This run uses the IHP SG13G2 PDK with a modified .lib file. The gates' delay, capacitance and power values were changed, so the results differ from those of the original IHP SG13G2. The other PDK files (.lef, .gds, wire RC) are unchanged.

$ cat src/rtl/program_loader.sv
// rtl/program_loader.sv - framed byte-stream loader that fills instruction memory and gates CPU reset
//
// Purpose:
//   Receives a program image as a byte stream and writes it into the instruction store.
//   The frame is: N (2 bytes, big-endian), N records of 4 bytes each
//   (opcode hi/lo, operand hi/lo), and one checksum byte. The checksum is the XOR of
//   every earlier frame byte. The processor is held in reset until a frame with a good
//   checksum has been fully written.
//
// Ports:
//   clk          - system clock; all state changes on the rising edge
//   reset        - asynchronous, active-high reset
//   in_data      - image byte; used only when in_valid && in_ready
//   in_valid     - in_data is valid
//   in_ready     - loader can accept a byte this cycle (a decode of the state)
//   reload       - single-cycle pulse; restarts loading from DONE or ERROR
//   imem_we      - instruction memory write strobe (high only in the WRITE cycle)
//   imem_addr    - write address / slot counter
//   imem_opcode  - opcode for the current slot
//   imem_operand - operand for the current slot
//   cpu_hold     - high keeps the processor in reset
//   loaded       - image loaded and checksum good
//   error        - sticky: length too large or checksum mismatch
//   word_count   - instruction count N taken from the frame header

module program_loader #(
  parameter int DATA_WIDTH = 16,
  parameter int ADDR_WIDTH = 8,
  parameter int DEPTH      = 256
) (
  input  logic                  clk,
  input  logic                  reset,
  input  logic [7:0]            in_data,
  input  logic                  in_valid,
  output logic                  in_ready,
  input  logic                  reload,
  output logic                  imem_we,
  output logic [ADDR_WIDTH-1:0] imem_addr,
  output logic [DATA_WIDTH-1:0] imem_opcode,
  output logic [DATA_WIDTH-1:0] imem_operand,
  output logic                  cpu_hold,
  output logic                  loaded,
  output logic                  error,
  output logic [15:0]           word_count
);

  localparam logic [31:0] LP_DEPTH = 32'(DEPTH);

  typedef enum logic [3:0] {
    S_HDR_HI = 4'd0,
    S_HDR_LO = 4'd1,
    S_OPC_HI = 4'd2,
    S_OPC_LO = 4'd3,
    S_OPR_HI = 4'd4,
    S_OPR_LO = 4'd5,
    S_WRITE  = 4'd6,
    S_CSUM   = 4'd7,
    S_DONE   = 4'd8,
    S_ERROR  = 4'd9
  } state_t;

  state_t      r_state;
  state_t      w_next_state;
  logic [7:0]  r_xor;
  logic        w_accept;
  logic        w_restart;
  logic [15:0] w_hdr_n;
  logic [31:0] w_addr_inc;

  // Full header count as seen in the HDR_LO cycle: high byte already latched,
  // low byte still on the input.
  assign w_hdr_n    = {word_count[15:8], in_data};
  assign w_addr_inc = 32'(imem_addr) + 32'd1;

  // ---------------------------------------------------------------------------
  // State register
  // ---------------------------------------------------------------------------
  always_ff @(posedge clk or posedge reset) begin
    if (reset) begin
      r_state <= S_HDR_HI;
    end else begin
      r_state <= w_next_state;
    end
  end

  // ---------------------------------------------------------------------------
  // Next-state logic
  // ---------------------------------------------------------------------------
  always_comb begin
    w_next_state = r_state;
    case (r_state)
      S_HDR_HI: if (w_accept) w_next_state = S_HDR_LO;
      S_HDR_LO: begin
        if (w_accept) begin
          if (32'(w_hdr_n) > LP_DEPTH) begin
            w_next_state = S_ERROR;
          end else if (w_hdr_n == 16'd0) begin
            w_next_state = S_CSUM;
          end else begin
            w_next_state = S_OPC_HI;
          end
        end
      end
      S_OPC_HI: if (w_accept) w_next_state = S_OPC_LO;
      S_OPC_LO: if (w_accept) w_next_state = S_OPR_HI;
      S_OPR_HI: if (w_accept) w_next_state = S_OPR_LO;
      S_OPR_LO: if (w_accept) w_next_state = S_WRITE;
      S_WRITE: begin
        // Compare the post-increment address against N; it is one bit wider than
        // imem_addr can hold when N == 2**ADDR_WIDTH.
        if (w_addr_inc == 32'(word_count)) begin
          w_next_state = S_CSUM;
        end else begin
          w_next_state = S_OPC_HI;
        end
      end
      S_CSUM: begin
        if (w_accept) begin
          w_next_state = (in_data == r_xor) ? S_DONE : S_ERROR;
        end
      end
      S_DONE:  if (reload) w_next_state = S_HDR_HI;
      S_ERROR: if (reload) w_next_state = S_HDR_HI;
      default: w_next_state = S_HDR_HI;
    endcase
  end

  // ---------------------------------------------------------------------------
  // Output decode
  // ---------------------------------------------------------------------------
  always_comb begin
    in_ready = 1'b0;
    case (r_state)
      S_HDR_HI, S_HDR_LO, S_OPC_HI, S_OPC_LO,
      S_OPR_HI, S_OPR_LO, S_CSUM: in_ready = 1'b1;
      default:                    in_ready = 1'b0;
    endcase
  end

  assign w_accept  = in_valid && in_ready;
  assign w_restart = reload && ((r_state == S_DONE) || (r_state == S_ERROR));

  // ---------------------------------------------------------------------------
  // Datapath and registered outputs
  // ---------------------------------------------------------------------------
  always_ff @(posedge clk or posedge reset) begin
    if (reset) begin
      r_xor        <= 8'd0;
      imem_we      <= 1'b0;
      imem_addr    <= '0;
      imem_opcode  <= '0;
      imem_operand <= '0;
      word_count   <= 16'd0;
      cpu_hold     <= 1'b1;
      loaded       <= 1'b0;
      error        <= 1'b0;
    end else begin
      // Status flags follow the state being entered so they are valid in the
      // same cycle the FSM sits in WRITE / DONE / ERROR.
      imem_we  <= (w_next_state == S_WRITE);
      cpu_hold <= (w_next_state != S_DONE);
      loaded   <= (w_next_state == S_DONE);
      error    <= (w_next_state == S_ERROR);

      // The checksum byte itself is never folded into the running XOR.
      if (w_accept && (r_state != S_CSUM)) begin
        r_xor <= r_xor ^ in_data;
      end

      case (r_state)
        S_HDR_HI: if (w_accept) word_count[15:8] <= in_data;
        S_HDR_LO: if (w_accept) word_count[7:0]  <= in_data;
        S_OPC_HI, S_OPC_LO: begin
          if (w_accept) imem_opcode <= {imem_opcode[DATA_WIDTH-9:0], in_data};
        end
        S_OPR_HI, S_OPR_LO: begin
          if (w_accept) imem_operand <= {imem_operand[DATA_WIDTH-9:0], in_data};
        end
        S_WRITE: imem_addr <= imem_addr + ADDR_WIDTH'(1);
        S_DONE, S_ERROR: begin
          if (w_restart) begin
            imem_addr <= '0;
            r_xor     <= 8'd0;
          end
        end
        default: ;
      endcase
    end
  end

endmodule

$ cat config.mk
export PLATFORM = ihp-sg13g2
export DESIGN_NAME = program_loader
export DESIGN_NICKNAME = d
export VERILOG_FILES = /design/src/rtl/program_loader.sv
export SDC_FILE = /design/constraint.sdc
export NUM_CORES = 1
export LEC_CHECK = 0
export BUFFER_PORTS_ARGS = -buffer_cell sg13g2_buf_2
export CORE_MARGIN = 20
export CORE_UTILIZATION = 52
export CTS_CLUSTER_SIZE = 6
export DETAILED_ROUTE_END_ITERATION = 12
export LIB_FILES = /design/modified/sg13g2_stdcell_typ_1p20V_25C.lib
export PLACE_DENSITY = 0.73
export SYNTH_ARGS = -nofsm -noshare
export SYNTH_HDL_FRONTEND = slang
export SYNTH_SLANG_ARGS = --single-unit
$ cat constraint.sdc
create_clock -name clk -period 4.55 [get_ports clk]
set_clock_uncertainty 0.15 [all_clocks]
set_input_delay 0.91 -clock clk [delete_from_list [all_inputs] [get_ports clk]]
set_output_delay 0.91 -clock clk [all_outputs]
set_load 0.01 [all_outputs]
$ cat ihp-sg13g2_excerpts/config.mk
# Excerpt of ihp-sg13g2/config.mk
# A value set with ?= is a default, which the design's own settings replace.
export DONT_USE_CELLS += \
sg13g2_lgcp_1 \
sg13g2_sighold \
sg13g2_slgcp_1 \
sg13g2_dfrbp_2
export IO_PLACER_V ?= Metal2
export IO_PLACER_H ?= Metal3
export MIN_ROUTING_LAYER    ?= Metal2
export MAX_ROUTING_LAYER    ?= Metal5
$ cat ihp-sg13g2_excerpts/tech.lef
# Excerpt of ihp-sg13g2/lef/sg13g2_tech.lef
LAYER Metal2
  TYPE ROUTING ;
  DIRECTION VERTICAL ;
  PITCH 0.48 ;
  WIDTH 0.20 ;
END Metal2
LAYER Metal3
  TYPE ROUTING ;
  DIRECTION HORIZONTAL ;
  PITCH 0.42 ;
  WIDTH 0.20 ;
END Metal3
LAYER Metal4
  TYPE ROUTING ;
  DIRECTION VERTICAL ;
  PITCH 0.48 ;
  WIDTH 0.20 ;
END Metal4
LAYER Metal5
  TYPE ROUTING ;
  DIRECTION HORIZONTAL ;
  PITCH 0.42 ;
  WIDTH 0.20 ;
END Metal5
# Excerpt of ihp-sg13g2/lef/sg13g2_stdcell.lef
SITE CoreSite
  CLASS CORE ;
  SIZE 0.48 BY 3.78 ;
END CoreSite
$ cat ihp-sg13g2_excerpts/setRC.tcl
# Excerpt of ihp-sg13g2/setRC.tcl
# kohm/um and pF/um, for estimates until the routed wires are extracted.
set_layer_rc -layer Metal2 -resistance 2.53519E-03 -capacitance 1.69121E-04
set_layer_rc -layer Metal3 -resistance 1.54329E-03 -capacitance 1.82832E-04
set_layer_rc -layer Metal4 -resistance 6.31424E-04 -capacitance 1.66454E-04
set_layer_rc -layer Metal5 -resistance 6.84051E-04 -capacitance 8.57431E-05
set_wire_rc -signal -resistance 2.07259E-03 -capacitance 1.73072E-04
set_wire_rc -clock -resistance 2.48603E-03 -capacitance 1.44812E-04
$ cat ihp-sg13g2_excerpts/modified/cells.lib
/* Modified .lib (not the original IHP SG13G2 values) */
/* An excerpt, not the whole library; the values are the modified ones that the flow read. Cells:
   for some kinds of gate, the type with the most total area after synthesis of run 1. It also
   covers part of the worst setup path after layout of run 1. Delay tables are given for some arcs
   of that path, cut to the rows and columns near its slews and loads. The other tables are samples,
   cut to their first index points. Everything else is left out. */
/* /design/modified/sg13g2_stdcell_typ_1p20V_25C.lib (modified) */
library (sg13g2_stdcell_typ_1p20V_25C) {
  delay_model : table_lookup;
  capacitive_load_unit (1,pf);
  leakage_power_unit : "1pW";
  time_unit : "1ns";
  voltage_unit : "1V";
  input_threshold_pct_fall : 50;
  input_threshold_pct_rise : 50;
  nom_voltage : 1.2;
  output_threshold_pct_fall : 50;
  output_threshold_pct_rise : 50;
  slew_lower_threshold_pct_fall : 20;
  slew_lower_threshold_pct_rise : 20;
  slew_upper_threshold_pct_fall : 80;
  slew_upper_threshold_pct_rise : 80;
  power_lut_template (POWER_7x7ds1) {
    variable_1 : input_transition_time;
    variable_2 : total_output_net_capacitance;
  }
  lu_table_template (TIMING_DELAY_7x7ds1) {
    variable_1 : input_net_transition;
    variable_2 : total_output_net_capacitance;
  }
  power_lut_template (passive_POWER_7x1ds1) {
    variable_1 : input_transition_time;
  }
  cell (sg13g2_a21o_1) {
    area : 12.7008;
    cell_leakage_power : 145.632;
    pin (X) {
      direction : "output";
      function : "((A1*A2)+B1)";
      timing () {
        related_pin : "A1";
        timing_sense : positive_unate;
        timing_type : combinational;
        cell_rise (TIMING_DELAY_7x7ds1) {
          index_1 ("0.0186, 0.0966");
          index_2 ("0.001, 0.0234");
          values ( \
            "0.0831918, 0.156004", \
            "0.120142, 0.193083" \
          );
        }
      }
    }
    pin (A1) {
      direction : "input";
      capacitance : 0.00304369;
    }
    pin (A2) {
      direction : "input";
      capacitance : 0.00314422;
    }
    pin (B1) {
      direction : "input";
      capacitance : 0.00294743;
    }
  }
  cell (sg13g2_and3_1) {
    area : 12.7008;
    cell_leakage_power : 217.06;
    pin (X) {
      direction : "output";
      function : "(A*B*C)";
      timing () {
        related_pin : "A";
        timing_sense : positive_unate;
        timing_type : combinational;
        cell_rise (TIMING_DELAY_7x7ds1) {
          index_1 ("0.0186, 0.0966, 0.174");
          index_2 ("0.001, 0.0234, 0.039");
          values ( \
            "0.130356, 0.239987, 0.303733", \
            "0.176465, 0.286836, 0.351", \
            "0.210031, 0.322628, 0.386824" \
          );
        }
      }
    }
    pin (A) {
      direction : "input";
      capacitance : 0.00230751;
    }
    pin (B) {
      direction : "input";
      capacitance : 0.00228811;
    }
    pin (C) {
      direction : "input";
      capacitance : 0.00229546;
    }
  }
  cell (sg13g2_buf_2) {
    area : 9.072;
    pin (X) {
      direction : "output";
      function : "A";
      timing () {
        related_pin : "A";
        timing_sense : positive_unate;
        timing_type : combinational;
        cell_fall (TIMING_DELAY_7x7ds1) {
          index_1 ("0.0186, 0.0966");
          index_2 ("0.001, 0.0468");
          values ( \
            "0.0738677, 0.148307", \
            "0.117768, 0.19378" \
          );
        }
      }
    }
    pin (A) {
      direction : "input";
      capacitance : 0.00261926;
    }
  }
  cell (sg13g2_buf_8) {
    area : 23.5872;
    cell_leakage_power : 1045.96;
    pin (X) {
      direction : "output";
      function : "A";
    }
    pin (A) {
      direction : "input";
      capacitance : 0.00856578;
    }
  }
  cell (sg13g2_dfrbpq_1) {
    area : 48.9888;
    cell_leakage_power : 704.512;
    pin (Q) {
      direction : "output";
      function : "IQ";
      timing () {
        related_pin : "CLK";
        timing_sense : non_unate;
        timing_type : rising_edge;
        cell_rise (TIMING_DELAY_7x7ds1) {
          index_1 ("0.0186, 0.0966");
          index_2 ("0.001, 0.0234");
          values ( \
            "0.259478, 0.367783", \
            "0.321846, 0.431105" \
          );
        }
      }
    }
    pin (CLK) {
      direction : "input";
      capacitance : 0.00354519;
      internal_power () {
        rise_power (passive_POWER_7x1ds1) {
          index_1 ("0.0186, 0.0966");
          values ( \
            "0.0153551, 0.0148181" \
          );
        }
      }
    }
    pin (D) {
      direction : "input";
      capacitance : 0.00181711;
    }
    pin (RESET_B) {
      direction : "input";
      capacitance : 0.00651092;
    }
    ff (IQ,IQN) {
      clear : "RESET_B'";
      clocked_on : "CLK";
      next_state : "D";
    }
  }
  cell (sg13g2_inv_1) {
    area : 5.4432;
    cell_leakage_power : 98.915;
    pin (Y) {
      direction : "output";
      function : "!(A)";
      timing () {
        related_pin : "A";
        timing_sense : negative_unate;
        timing_type : combinational;
        cell_rise (TIMING_DELAY_7x7ds1) {
          index_1 ("0.0186, 0.0966, 0.174");
          index_2 ("0.001, 0.0234, 0.039");
          values ( \
            "0.0267341, 0.110366, 0.166578", \
            "0.0517834, 0.165593, 0.224045", \
            "0.0642971, 0.209339, 0.274608" \
          );
        }
      }
    }
    pin (A) {
      direction : "input";
      capacitance : 0.0030395;
    }
  }
  cell (sg13g2_mux2_1) {
    area : 18.144;
    cell_leakage_power : 369.509;
    pin (X) {
      direction : "output";
      function : "(!S*A0)+(S*A1)";
      timing () {
        related_pin : "A0";
        timing_sense : positive_unate;
        timing_type : combinational;
        cell_rise (TIMING_DELAY_7x7ds1) {
          index_1 ("0.0186, 0.0966, 0.174");
          index_2 ("0.001, 0.0234, 0.039");
          values ( \
            "0.125198, 0.23711, 0.307454", \
            "0.181476, 0.293915, 0.364412", \
            "0.219773, 0.333627, 0.404351" \
          );
        }
      }
      internal_power () {
        related_pin : "S";
        rise_power (POWER_7x7ds1) {
          index_1 ("0.0186, 0.0966, 0.174");
          index_2 ("0.001, 0.0234");
          values ( \
            "0.0147951, 0.0154155", \
            "0.0146463, 0.0152352", \
            "0.0145954, 0.0150689" \
          );
        }
      }
    }
    pin (A0) {
      direction : "input";
      capacitance : 0.00311422;
    }
    pin (A1) {
      direction : "input";
      capacitance : 0.00323076;
    }
    pin (S) {
      direction : "input";
      capacitance : 0.00565635;
    }
  }
  cell (sg13g2_nand2_1) {
    area : 7.2576;
    cell_leakage_power : 64.9965;
    pin (Y) {
      direction : "output";
      function : "!(A*B)";
      timing () {
        related_pin : "A";
        timing_sense : negative_unate;
        timing_type : combinational;
        cell_fall (TIMING_DELAY_7x7ds1) {
          index_1 ("0.0186, 0.0966");
          index_2 ("0.001, 0.0234");
          values ( \
            "0.0379881, 0.156419", \
            "0.0666933, 0.208655" \
          );
        }
      }
    }
    pin (A) {
      direction : "input";
      capacitance : 0.00352083;
    }
    pin (B) {
      direction : "input";
      capacitance : 0.00363331;
    }
  }
  cell (sg13g2_nor2_1) {
    area : 7.2576;
    cell_leakage_power : 82.0943;
    pin (Y) {
      direction : "output";
      function : "!(A+B)";
      timing () {
        related_pin : "B";
        timing_sense : negative_unate;
        timing_type : combinational;
        cell_rise (TIMING_DELAY_7x7ds1) {
          index_1 ("0.0966, 0.174");
          index_2 ("0.001, 0.0234, 0.039");
          values ( \
            "0.0559856, 0.19506, 0.281646", \
            "0.0678472, 0.226991, 0.314812" \
          );
        }
        cell_fall (TIMING_DELAY_7x7ds1) {
          index_1 ("0.0966, 0.174, 0.3294");
          index_2 ("0.001, 0.0234, 0.039");
          values ( \
            "0.0414686, 0.11499, 0.150903", \
            "0.0523619, 0.147991, 0.19026", \
            "0.0661144, 0.197337, 0.251814" \
          );
        }
      }
    }
    pin (A) {
      direction : "input";
      capacitance : 0.00325353;
    }
    pin (B) {
      direction : "input";
      capacitance : 0.00312339;
    }
  }
  cell (sg13g2_o21ai_1) {
    area : 9.072;
    cell_leakage_power : 107.644;
    pin (Y) {
      direction : "output";
      function : "!((A1+A2)*B1)";
      timing () {
        related_pin : "A1";
        timing_sense : negative_unate;
        timing_type : combinational;
        cell_rise (TIMING_DELAY_7x7ds1) {
          index_1 ("0.0186, 0.0966");
          index_2 ("0.001, 0.0234");
          values ( \
            "0.098257, 0.328732", \
            "0.140162, 0.376367" \
          );
        }
      }
    }
    pin (A1) {
      direction : "input";
      capacitance : 0.003911;
    }
    pin (A2) {
      direction : "input";
      capacitance : 0.0038751;
    }
    pin (B1) {
      direction : "input";
      capacitance : 0.00372317;
    }
  }
  cell (sg13g2_or2_1) {
    area : 9.072;
    cell_leakage_power : 179.236;
    pin (X) {
      direction : "output";
      function : "(A+B)";
      timing () {
        related_pin : "A";
        timing_sense : positive_unate;
        timing_type : combinational;
        cell_rise (TIMING_DELAY_7x7ds1) {
          index_1 ("0.0186, 0.0966, 0.174");
          index_2 ("0.001, 0.0234, 0.039");
          values ( \
            "0.0755314, 0.163937, 0.222137", \
            "0.125331, 0.214438, 0.272709", \
            "0.157446, 0.247718, 0.305934" \
          );
        }
      }
    }
    pin (A) {
      direction : "input";
      capacitance : 0.00239469;
    }
    pin (B) {
      direction : "input";
      capacitance : 0.00222821;
    }
  }
  cell (sg13g2_xor2_1) {
    area : 14.5152;
    cell_leakage_power : 219.932;
    pin (X) {
      direction : "output";
      function : "(A^B)";
      timing () {
        related_pin : "A";
        timing_sense : non_unate;
        timing_type : combinational;
        cell_rise (TIMING_DELAY_7x7ds1) {
          index_1 ("0.0186, 0.0966");
          index_2 ("0.001, 0.0234");
          values ( \
            "0.0640116, 0.207827", \
            "0.0952002, 0.243906" \
          );
        }
      }
      internal_power () {
        related_pin : "B";
        rise_power (POWER_7x7ds1) {
          index_1 ("0.0186, 0.0966");
          index_2 ("0.001, 0.0234, 0.039");
          values ( \
            "0.0123198, 0.0115939, 0.0112186", \
            "0.0111116, 0.0110153, 0.0107729" \
          );
        }
      }
    }
    pin (A) {
      direction : "input";
      capacitance : 0.00700923;
    }
    pin (B) {
      direction : "input";
      capacitance : 0.00626544;
    }
  }
}
Results with the modified .lib:
; ---- Yosys cells after proc, flatten, opt, wreduce, memory -nomap -nowiden
; Cells that the tools add are included.
[word_totals]
in_bits = 12
output_inout_bits = 61
ff_bits = 72
wordCells = 67
[classes]
mux = 19
eq_ne = 17
add_sub_neg = 2
n_bitwise = 1
order_cmp = 1
n_reduce_logical = 16
[ops]
columns = cell, count
row1 = $mux W4, 9
row2 = $pmux W4 S9, 1
row3 = $mux W8, 4
row4 = $eq A4 B3 Y1 const B, 5
row5 = $eq A4 B4 Y1 const B, 4
row6 = $eq A9 B16 Y1, 1
row7 = $gt A16 B9 Y1 const B, 1
row8 = $logic_not A16 Y1, 1
row9 = $pmux W8 S2, 1
row10 = $reduce_and A2 Y1, 5
row11 = $add A8 B1 Y9 const B, 1
row12 = $add A8 B1 Y8 const B, 1
row13 = $eq A4 B2 Y1 const B, 2
row14 = $eq A8 B8 Y1, 1
row15 = $xor A8 B8 Y8, 1
row16 = $reduce_or A7 Y1, 1
row17 = $mux W3, 2
row18 = $reduce_or A2 Y1, 3
row19 = $eq A4 B1 Y1 const B, 1
row20 = $logic_not A4 Y1, 1
row21 = $ne A4 B3 Y1 const B, 1
row22 = $ne A4 B4 Y1 const B, 1
row23 = $logic_and A1 B1 Y1, 3
row24 = $mux W1, 2
row25 = 3 further kinds, 3

; ---- Logic depth before layout (Yosys ltp)
; Gate-level depths: netlist of run 1.
[logic_depth]
ltp_word = 8
mapped_depth = 8
mapped_depth_nobuf = 6

; ---- Worst setup path before layout of run 1
; No wires, ideal clock.
[synth_path]
path_type = input -> register
start = input in_valid
end = register r_state[0]
n_path_buf = 1
setup_time_ps = 208
cell_stages = 6
slack_ps = 2276
arrival_time_ps = 1916
required_ps = 4192
cell_sequence = buf_2 > nand2_1 > or3_1 > o21ai_1 > nand4_1 > or2_1
[synth_between]
elab_chain_cells = 3
elab_cells_between_ends = 9
cone_classes = mux: 8 / reduce/logical: 1
[synth_rtl]
columns = element, line_no
row1 = from (decl), 34  ; input logic in_valid,
row2 = $logic_and A1 B1 Y1 *, 140  ; assign w_accept = in_valid && in_ready;
row3 = $mux W4 (tied with other cells), 92  ; S_HDR_HI: if (w_accept) w_next_state = S_HDR_LO;
row4 = $pmux W4 S9 *, 91  ; case (r_state)
row5 = via w_next_state[0], 63  ; state_t w_next_state;
row6 = to (signal assigned), 82  ; r_state <= w_next_state;
row7 = to (decl), 62  ; state_t r_state;
; The timed path passes the listed nets; every way through them passes the cells marked *.
; A chain may end at the register's enable or synchronous reset.

; ---- Final worst setup path of run 1
[layout_path]
start = register r_state[1]
end = output in_ready
[layout_between]
elab_chain_cells = 3
elab_cells_between_ends = 9
cone_classes = eq/ne: 6 / mux: 1 / reduce/logical: 2
[layout_rtl]
columns = element, line_no
row1 = $eq A4 B1 Y1 (tied with other cells), 133  ; case (r_state)
row2 = $reduce_or A7 Y1 *, 133
row3 = $mux W1 *, 133
row4 = to (decl), 35  ; output logic in_ready,
; Mark *: on every way between the ends. The rest lies on a longest branch, timed or not.

; ---- Cells and area after synthesis of run 1, for the excerpt's cell types
[synth_cell_usage]
columns = cell_type, count, total_area_um2
row1 = dfrbpq_1, 72, 3527.2
row2 = mux2_1, 50, 907.2
row3 = xor2_1, 19, 275.8
row4 = o21ai_1, 19, 172.4
row5 = nand2_1, 22, 159.7
row6 = nor2_1, 22, 159.7
row7 = buf_8, 4, 94.3
row8 = a21o_1, 5, 63.5
row9 = buf_2, 6, 54.4
row10 = inv_1, 8, 43.5
row11 = or2_1, 4, 36.3
row12 = and3_1, 2, 25.4
row13 = other types (22), 68, 720.2
row14 = total, 301, 6239.6

; ---- Cell delays on the worst setup path of the routed design of run 1
; Extracted parasitics: loads include the wires, and delays are computed at the effective capacitance, not at the whole load.
[layout_launch]
path_type = register -> output
launch_clk_at_ns = 0.4053
[layout_path_arcs]
columns = cell_type, pins, edges, wire_delay_in_ns, input_transition_ns, output_load_pF, cell_delay_ns, out_arrival_ns
row1 = dfrbpq_1, CLK -> Q, rise -> rise, 0.0000, 0.0419, 0.0096, 0.3197, 0.7250
row2 = nand2_1, A -> Y, rise -> fall, 0.0001, 0.0804, 0.0171, 0.1592, 0.8842
row3 = nor2_1, B -> Y, fall -> rise, 0.0002, 0.1438, 0.0115, 0.1343, 1.0187
row4 = nor2_1, B -> Y, rise -> fall, 0.0000, 0.1213, 0.0034, 0.0536, 1.0723
row5 = buf_2, A -> X, fall -> fall, 0.0000, 0.0452, 0.0133, 0.1089, 1.1812
[layout_capture]
arrival_time_ns = 1.1814
required_ns = 3.4900
slack_ns = 2.3086

Results with the modified .lib:
==> flow_summary.yaml, run 1 <==
clocking:
  tritoncts: "done"
  clkSinkCount: 72
  cts-hold-fix-buffers: 0
  clkLatencyLatePin_ps: 410
  number_of_buffers_added_by_the_clock_tree_synthesis_step: 17
  worst_setup_hold_path_clk_slew_ps: 40
  clock_tree.htree_level_count: 4
  cts_resized: 0
  cts.root.buffer_cell: "sg13g2_buf_4"
  cts-root-to-sink-buffers: 2
  post-cts-setup-buffers: 0
detailed_routing:
  wl_per_cell_um: 28.16
  wl_metal2_mm: 6.363
  routed-via-count: 2459
  route.detailed.drc: 0
  wl_metal3_mm: 4.993
  ant_nets: 0
  dr.first_iter.drc_count: 139
  route.metal4.wl_um: 132
  drt-vias-per-instance: 6.027
  routed_wl_mm: 11.49
  dr.pass1.iters: 4
setup_path:
  crit_path_start_kind: "register"
  worst_path_cell_trace: "nand2_1 > nor2_1 > nor2_1 > buf_2"
  worst-endpoint-required_ps: 3490
  timing.critical_path.to_type: "output pin"
  timing.reg2reg.setup_slack_ps: 2370
  worst_path_largest_cell_delay_ps: 320
  worstReg2RegStart: "imem_addr[2]"
  worst_path_most_repeated_cell: "sg13g2_nor2_1"
  cp_max_fo: 4
  rr_endpoint: "r_state[0]"
  cp.arrival_ps: 1180
  timing.reg2reg.worst_path_depth: 6
  cp_slowest_cell: "sg13g2_dfrbpq_1"
  setup.worst_path.class: "register to output pin"
yosys:
  synth.yosys.warnings: 1
  syn_area_per_cell_um2: 20.73
  synth.top_cells.by_area: "sg13g2_dfrbpq_1 57%, sg13g2_mux2_1 15%, sg13g2_xor2_1 4.4%"
  synth-seq-cells: 72
  ys_seq_area_frac: 0.5653
  synth.net_count: 313
  yosys-top-cells-count: "72 x sg13g2_dfrbpq_1, 50 x sg13g2_mux2_1, 22 x sg13g2_nand2_1, 22 x sg13g2_nor2_1"
  yosys.area.top_type: "sg13g2_dfrbpq_1"
  dominantRegCellSynth: "sg13g2_dfrbpq_1"
  post-synth-top-count-cell: "sg13g2_dfrbpq_1"
  netlist-cell-type-count: 34
  post_synth_inst_count: 301
  netlist.area_leader.share: 0.5653
  post_synth_instance_area_um2: 6240
place:
  placedCellCount: 383
  routabilityCongestion: 0.5046
  port-buffer-count: 72
  pre_cts_slack_ps: 1878
  half_perimeter_wire_length_of_the_detailed_placement_result_mm: 8.879
worst_hold_path:
  hp-class: "register to register"
  hold_path_depth: 2
  min_from: "r_xor[0]"
  min_to: "r_xor[0]"
grt:
  antenna_found_initial: 0
  grt_pass1_vias: 2644
  maximum_number_of_pins_on_one_net_before_global_route_repair: 17
  track_usage: 0.07177
  grt_pass1_wl_mm: 17.60
  global_route.overflow_total: 0
power_and_ir_drop:
  net_switching_w: 0.0006150
  power-per-cell-area_nw_per_um2: 438.3
  combPwrFrac: 0.244
  power.internal_w: 0.002624
  pwr-share-clk: 0.195
  power.sequential.fraction: 0.561
  power_leakage_nw: 450.8
  sw_frac_of_total: 0.1899
  power.ir.vdd_worst_mv: 3.877
sta:
  min_period_over_period: 0.4926
  finalSetupViolCount: 0
  setup_tns_ps: 0
  fin_ws_ps: 2309
  timing_worst_slew_pin_value_ps: 548.5
  max_fanout_violation_count: 1
  max_slew_headroom_at_the_worst_pin: 0.7813
  max_freq_mhz: 446.2
  final.hold.worst_slack_ps: 378.4
  unrepaired_setup_endpoints_after_global_routing: "no"
  period_minus_slack_ps: 2241
  final-max-slew-violation-count: 0
  hold_violations: 0
floorplan:
  well_tap_count: 0
  design.die.area_um2: 22360
  dieHeight_um: 149.5
  std_cell_rows: 28
  effective_utilization_at_floorplan: 0.5411
  ioPinCount: 73
  core_area_um2: 11530
  die_w_um: 149.5
final_layout:
  layout-area-overhead-vs-synth_pct: 18.44
  post_route_cells_drive_above_1_share: 0.2549
  final_nets: 414
  instances_no_fill: 408
  antennaDiodeCount: 0
  finish.utilization: 0.6408
outcome:
  failing_checks: "max-fanout violations"
  outcome: "finished, violations left"
run:
  drv_cap: 0
-- power groups by stage --
stage | sequential (W) | combinational (W) | clock, W
finish | 0.00182 | 0.000789 | 0.000633
floorplan | 0.00184 | 0.000517 | 0
global placement | 0.00183 | 0.000791 | 0
CTS | 0.00182 | 0.000801 | 0.000641
detailed placement | 0.00184 | 0.000799 | 0
global route | 0.00184 | 0.000847 | 0.000660
-- layer usage --
layer   vias to the layer above  GRT usage  part of all wire
Metal5                        -          0                 0
Metal4                        0          0             0.011
Metal3                       44     0.1107              0.43
Metal2                     1102     0.1853              0.55
Metal1                     1313          -                 -
-- placed cells by master (no fill, tap or decap), drive strengths merged --
cell,instances
mux2,50
nand3b,1
a221oi,1
or2,5
nor4,11
xor2,19
nor2b,10
nand3,10
dfrbpq,72
and3,2
nand2b,1
and2,2
xnor2,4
or4,1
a21o,5
and4,1
inv,8
a22oi,3
nand2,25
a21oi,7
buf,121
nand4,2
o21ai,19
or3,1
nor3,5
nor2,22
-- stage by stage --
step	power, W	area [um^2]
floorplan	0.002361	6240
global placement	0.002625	6882
detailed placement	0.002636	6882
CTS	0.003264	7390
global route	0.003348	7390
finish	0.003239	7390
-- final cells by class --
type / instances / area (um^2)
clock buffer: 25 / 508.0
multi-input combinational: 207 / 2484
fill: 577 / 4142
inverter: 8 / 43.55
timing repair buffer: 96 / 827.4
sequential: 72 / 3527
-- kinds of logic after synthesis --
kind of cell              share of synthesized area
and+or+nand+nor                              0.1436
DFF                                          0.5653
muxes                                        0.1454
AOI/OAI and AO/OA                           0.05552
xor gates and xnor gates                    0.05350
buffers and inverters                       0.03664
-- state kept, by name (all words and copies together) (netlist names) --
register	count
imem_operand	16
imem_addr	8
imem_opcode	16
error	1
r_xor	8
r_state	4
imem_we	1
cpu_hold	1
word_count	16
loaded	1
-- worst max path at each step --
| stage | from | endpoint | depth (start not counted) |
|---|---|---|---|
| after floorplan | reset | cpu_hold | 1 |
| after global placement | reset | r_state[3] | 5 |
| after detailed placement | reset | cpu_hold | 5 |
| after CTS | r_state[1] | in_ready | 4 |
| after global routing | r_state[1] | in_ready | 4 |
| final | r_state[1] | in_ready | 4 |
-- critical path: cells and delay by family (launching register included) --
kind	cells	cell delay, ps
buf+inv	1	110
flops	1	320
simple gates	3	340
No activity file was read; power rests on OpenSTA's default activity.
==> run 2, diff against run 1 <==
ABC_AREA = 1   (was default)
CORE_UTILIZATION = 50   (was 52)
PLACE_DENSITY = 0.74   (was 0.73)
clock period = 1.96 ns   (was 4.55 ns; I/O delays follow)
Results with the modified .lib:
==> flow_summary.yaml, run 2 <==
grt:
  maximum_number_of_pins_on_one_net_before_global_route_repair: 17
  grt_pass1_vias: 2974
  antenna_found_initial: 0
  grt_pass1_wl_mm: 20.51
  track_usage: 0.07936
  global_route.overflow_total: 0
worst_hold_path:
  hold_path_depth: 3
  hp-class: "input port to register"
sta:
  final.hold.worst_slack_ps: 68.27
  setup_tns_ps: 0
  finalSetupViolCount: 0
  min_period_over_period: 0.9422
  fin_ws_ps: 113.2
  timing_worst_slew_pin_value_ps: 336.4
  max_freq_mhz: 541.5
  period_minus_slack_ps: 1847
  unrepaired_setup_endpoints_after_global_routing: "no"
  max_fanout_violation_count: 1
  hold_violations: 0
  max_slew_headroom_at_the_worst_pin: 0.8658
  final-max-slew-violation-count: 0
setup_path:
  crit_path_start_kind: "register"
  cp_max_fo: 4
  path_buf_inv: 1
  cp_slowest_cell: "sg13g2_dfrbpq_1"
  worst_setup_path_startpoint: "r_state[2]"
  path_delay_family: "simple AND/OR/NAND/NOR gates"
  worst_path_largest_cell_delay_ps: 400
  worstReg2RegStart: "r_state[2]"
  cp-endpoint: "r_state[2]"
  worst-endpoint-required_ps: 2020
  worst-path-stages: 10
  worst_path_cell_trace: "inv_4 > nor2_1 > nand2_1 > nor2_1 > nand2_1 > nor3_1 > nand3_1 > nor3_1 > nand2_1 > nand2_1"
  timing.reg2reg.setup_slack_ps: 110
  timing.critical_path.to_type: "register"
  rr_endpoint: "r_state[2]"
  setup.worst_path.class: "register to register"
  timing.reg2reg.worst_path_depth: 10
  worst_path_most_repeated_cell: "sg13g2_nand2_1"
  cp.arrival_ps: 1910
final_layout:
  most-common-layout-cells: "87 x sg13g2_nor2_1, 80 x sg13g2_buf_2, 68 x sg13g2_dfrbpq_1"
  final_common_cell: "sg13g2_nor2_1"
  antennaDiodeCount: 0
  biggestRegsByFlops: "imem_opcode x16, imem_operand x16, word_count x16"
  layout-area-overhead-vs-synth_pct: 23.36
  post_route_cells_drive_above_1_share: 0.2604
  instances_no_fill: 507
  final_nets: 513
yosys:
  post_synth_inst_count: 374
  synth-seq-cells: 72
  post_synth_instance_area_um2: 6291
  dominantRegCellSynth: "sg13g2_dfrbpq_1"
  yosys.area.top_type: "sg13g2_dfrbpq_1"
  syn_area_per_cell_um2: 16.82
  synth.yosys.warnings: 1
  ys_seq_area_frac: 0.5607
  netlist.area_leader.share: 0.5607
  netlist-cell-type-count: 27
  yosys-top-cells-count: "87 x sg13g2_nor2_1, 72 x sg13g2_dfrbpq_1, 51 x sg13g2_inv_1"
  post-synth-top-count-cell: "sg13g2_nor2_1"
  synth.net_count: 386
  synth.top_cells.by_area: "sg13g2_dfrbpq_1 56%, sg13g2_nor2_1 10%, sg13g2_mux2_1 7.8%"
clocking:
  clkLatencyLatePin_ps: 420
  worst_setup_hold_path_clk_slew_ps: 40
  cts.root.buffer_cell: "sg13g2_buf_4"
  cts-root-to-sink-buffers: 2
  number_of_buffers_added_by_the_clock_tree_synthesis_step: 17
  clock_tree.htree_level_count: 4
  tritoncts: "done"
  clkSinkCount: 72
  cts-hold-fix-buffers: 0
outcome:
  failing_checks: "max-fanout violations"
  outcome: "finished, violations left"
detailed_routing:
  ant_nets: 0
  route.detailed.drc: 0
  dr.pass1.iters: 4
  route.metal4.wl_um: 440
  wl_per_cell_um: 26.25
  routed-via-count: 2902
  wl_metal2_mm: 7.292
  drt-vias-per-instance: 5.724
  wl_metal3_mm: 5.565
  dr.first_iter.drc_count: 181
  routed_wl_mm: 13.31
power_and_ir_drop:
  power_leakage_nw: 448.8
  power.ir.vdd_worst_mv: 10.76
  power-per-cell-area_nw_per_um2: 963.0
  total_power_w: 0.007473
place:
  placedCellCount: 480
  routabilityCongestion: 0.5234
  pre_cts_slack_ps: 85.80
  half_perimeter_wire_length_of_the_detailed_placement_result_mm: 10.49
  port-buffer-count: 72
run:
  drv_cap: 0
floorplan:
  std_cell_rows: 28
  core_area_um2: 11840
  well_tap_count: 0
  effective_utilization_at_floorplan: 0.5314
  die_w_um: 152.2
  ioPinCount: 73
  dieHeight_um: 152.2
  design.die.area_um2: 23150
## run 2: changes by cell type after synthesis, moves of 15 or more
cell            previous run  this run
sg13g2_nor2_1             22        87
sg13g2_a21oi_1             7        24
sg13g2_mux2_1             50        27
sg13g2_nor3_1              4        30
sg13g2_xor2_1             19         3
sg13g2_o21ai_1            19         4
sg13g2_inv_1               8        51
## run 2: worst register-to-register path, delay by kind of cell (launching register included)
family / cells / stage delay [ps]
simple gates: 9 / 1030
buf+inv: 1 / 80
flops: 1 / 400
## run 2: how the worst min path moves through the flow
| stage | from | endpoint | slack, ps |
|---|---|---|---|
| after floorplan | r_xor[4] | r_xor[4] | 290 |
| after global placement | imem_operand[15] | imem_operand[15] | 290 |
| after detailed placement | imem_operand[15] | imem_operand[15] | 290 |
| after CTS | in_data[0] | word_count[8] | 50 |
| after global routing | in_data[0] | word_count[8] | 50 |
| final | in_data[0] | word_count[8] | 70 |
## run 2: report_power, final
part	switching [W]	internal, W
logic	0.000821	0.00100
clock network	0.000456	0.00103
registers	0.000292	0.00388
total	0.00157	0.00590
## run 2: per-stage QoR
| stage | util | instance area (um^2) |
|---|---|---|
| floorplan | - | 6296 |
| global placement | 0.6084 | 7201 |
| detailed placement | 0.6084 | 7201 |
| CTS | 0.6513 | 7709 |
| global route | 0.6556 | 7760 |
| finish | 0.6556 | 7760 |
## run 2: layout make-up
cell class | instances | area [um^2]
fill | 568 | 4077
sequential | 72 | 3534
multi-input combinational | 243 | 2431
timing repair buffer | 112 | 965.3
clock buffer | 25 | 508.0
inverter | 55 | 321.1
## run 2: what timing repair did
item,CTS,global route
setup buffers,0,2
setup endpoints to repair,0,15
gates resized for setup,0,11
## run 2: kinds of logic after synthesis
| group | after synthesis | synth area share |
|---|---|---|
| and+or+nand+nor | 165 | 0.2172 |
| buffers and inverters | 59 | 0.05567 |
| DFF | 72 | 0.5607 |
| muxes | 27 | 0.07788 |
| xor gates and xnor gates | 13 | 0.03000 |
| AOI/OAI and AO/OA | 38 | 0.05851 |
## run 2: metal layers
layer   up-vias  GRT usage  part of all wire
Metal1     1535          -                 -
Metal2     1293     0.2039              0.55
Metal3       70     0.1206              0.42
Metal4        4   0.003343             0.033
Metal5        -          0           0.00075
==> run 3, diff against run 2 <==
PLACE_DENSITY = 0.89   (was 0.74)
Results with the modified .lib:
==> flow_summary.yaml, run 3 (synthesis results as in run 2) <==
outcome:
  outcome: "finished, violations left"
  failing_checks: "max-fanout violations"
place:
  half_perimeter_wire_length_of_the_detailed_placement_result_mm: 10.31
  placedCellCount: 473
  pre_cts_slack_ps: -15.85
  routabilityCongestion: 0.5345
  port-buffer-count: 72
final_layout:
  most-common-layout-cells: "84 x sg13g2_nor2_1, 76 x sg13g2_buf_2, 68 x sg13g2_dfrbpq_1"
  finish.utilization: 0.6576
  layout-area-overhead-vs-synth_pct: 23.74
  biggestRegsByFlops: "imem_opcode x16, imem_operand x16, word_count x16"
  final_nets: 511
  fillers: 548
  post_route_cells_drive_above_1_share: 0.2673
  final_common_cell: "sg13g2_nor2_1"
  instances_no_fill: 505
  antennaDiodeCount: 0
sta:
  final.hold.worst_slack_ps: 85.00
  hold_violations: 0
  period_minus_slack_ps: 1926
  fin_ws_ps: 33.57
  unrepaired_setup_endpoints_after_global_routing: "yes"
  min_period_over_period: 0.9829
  max_fanout_violation_count: 1
  max_freq_mhz: 519.1
  timing_worst_slew_pin_value_ps: 357.9
  finalSetupViolCount: 0
  max_slew_headroom_at_the_worst_pin: 0.8572
  final-max-slew-violation-count: 0
grt:
  grt_pass1_wl_mm: 20.61
  global_route.overflow_total: 0
  grt_pass1_vias: 3022
  track_usage: 0.08017
  maximum_number_of_pins_on_one_net_before_global_route_repair: 17
  antenna_found_initial: 0
floorplan:
  core_area_um2: 11840
  effective_utilization_at_floorplan: 0.5314
  dieHeight_um: 152.2
  ioPinCount: 73
  design.die.area_um2: 23150
  well_tap_count: 0
  std_cell_rows: 28
  die_w_um: 152.2
clocking:
  number_of_buffers_added_by_the_clock_tree_synthesis_step: 17
  clkSinkCount: 72
  tritoncts: "done"
  clock_tree.htree_level_count: 4
  worst_setup_hold_path_clk_slew_ps: 50
  cts-root-to-sink-buffers: 2
  cts.root.buffer_cell: "sg13g2_buf_4"
  clkLatencyLatePin_ps: 410
power_and_ir_drop:
  total_power_w: 0.007499
  power.internal_w: 0.005898
  power-per-cell-area_nw_per_um2: 963.4
  power.sequential.fraction: 0.558
  net_switching_w: 0.001600
  sw_frac_of_total: 0.2134
  power_leakage_nw: 452.4
  pwr-share-clk: 0.197
  power.ir.vdd_worst_mv: 9.222
  combPwrFrac: 0.245
setup_path:
  setup.worst_path.class: "register to register"
  worst-endpoint-required_ps: 1990
  timing.critical_path.to_type: "register"
  cp.arrival_ps: 1960
  cp_max_fo: 7
  crit_path_start_kind: "register"
detailed_routing:
  routed_wl_mm: 13.84
  ant_nets: 0
  routed-via-count: 3145
  route.detailed.drc: 0
  route.metal4.wl_um: 876
  dr.pass1.iters: 4
  dr.first_iter.drc_count: 197
  highest_layer: "Metal5"
  wl_metal3_mm: 5.492
  drt-vias-per-instance: 6.228
  wl_metal2_mm: 7.435
  wl_per_cell_um: 27.41
worst_hold_path:
  hp-class: "input port to register"
run:
  drv_cap: 0
-- run 3: cell types whose count changed in the layout (fill, tap and decap cells not counted), sizes merged --
| cell | delta |
|---|---|
| buf | -2 |
-- run 3: final timing paths --
check | cells past startpoint | slack (ps) | endpoint | start
setup / recovery | 9 | 30 | cpu_hold | imem_addr[0]
hold / removal | 3 | 90 | word_count[8] | in_data[0]
setup reg to reg | 9 | 30 | cpu_hold | imem_addr[0]
hold reg to reg | 2 | 310 | imem_operand[15] | imem_operand[15]
max in group asynchronous | 4 | 910 | imem_addr[6] | reset
min in group asynchronous | 2 | 180 | imem_operand[0] | reset
-- run 3: layer usage --
layer | vias up | track usage
Metal3 | 150 | 0.1166
Metal5 | - | 0
Metal2 | 1459 | 0.2141
Metal4 | 6 | 0.002163
Metal1 | 1530 | -
-- run 3: critical path, cell delays in order (launching register included) --
cell and delay, ps:
sg13g2_dfrbpq_2 400, sg13g2_nand2_2 130, sg13g2_nor3_2 150, sg13g2_nand2_2 120, sg13g2_nor4_2 240, sg13g2_xnor2_1 230, sg13g2_inv_2 80, sg13g2_nand2_2 60
sg13g2_nor2_2 40, sg13g2_nor3_1 100
-- run 3: power by group through the flow --
| stage | registers (W) | logic, W | clock network (W) |
|---|---|---|---|
| global route | 0.00423 | 0.00199 | 0.00156 |
| CTS | 0.00418 | 0.00182 | 0.00149 |
| floorplan | 0.00423 | 0.00101 | 0 |
| detailed placement | 0.00421 | 0.00180 | 0 |
| finish | 0.00418 | 0.00184 | 0.00148 |
| global placement | 0.00419 | 0.00174 | 0 |
-- run 3: repair_timing --
item | CTS | global route
cloned | 0 | 0
pin swaps | 0 | 5
resized for setup | 2 | 15
endpoints found under the setup margin | 2 | 16
setup buffers | 0 | 7
hold buffers | 0 | 0
-- run 3: stage by stage --
step                      TNS, ps  cell area, um^2
after CTS                       0             7675
after detailed placement   -15.85             7163
after global placement          0             7163
final                           0             7784
after floorplan                 0             6296
after global routing       -260.9             7784
-- run 3: area by class of cell --
type / instances / area [um^2] / area share
Sequential cell: 72 / 3534 / 0.4541
Timing Repair Buffer: 110 / 959.8 / 0.1233
Clock buffer: 25 / 508.0 / 0.06527
Inverter: 55 / 324.8 / 0.04172
Multi-Input combinational cell: 243 / 2457 / 0.3156
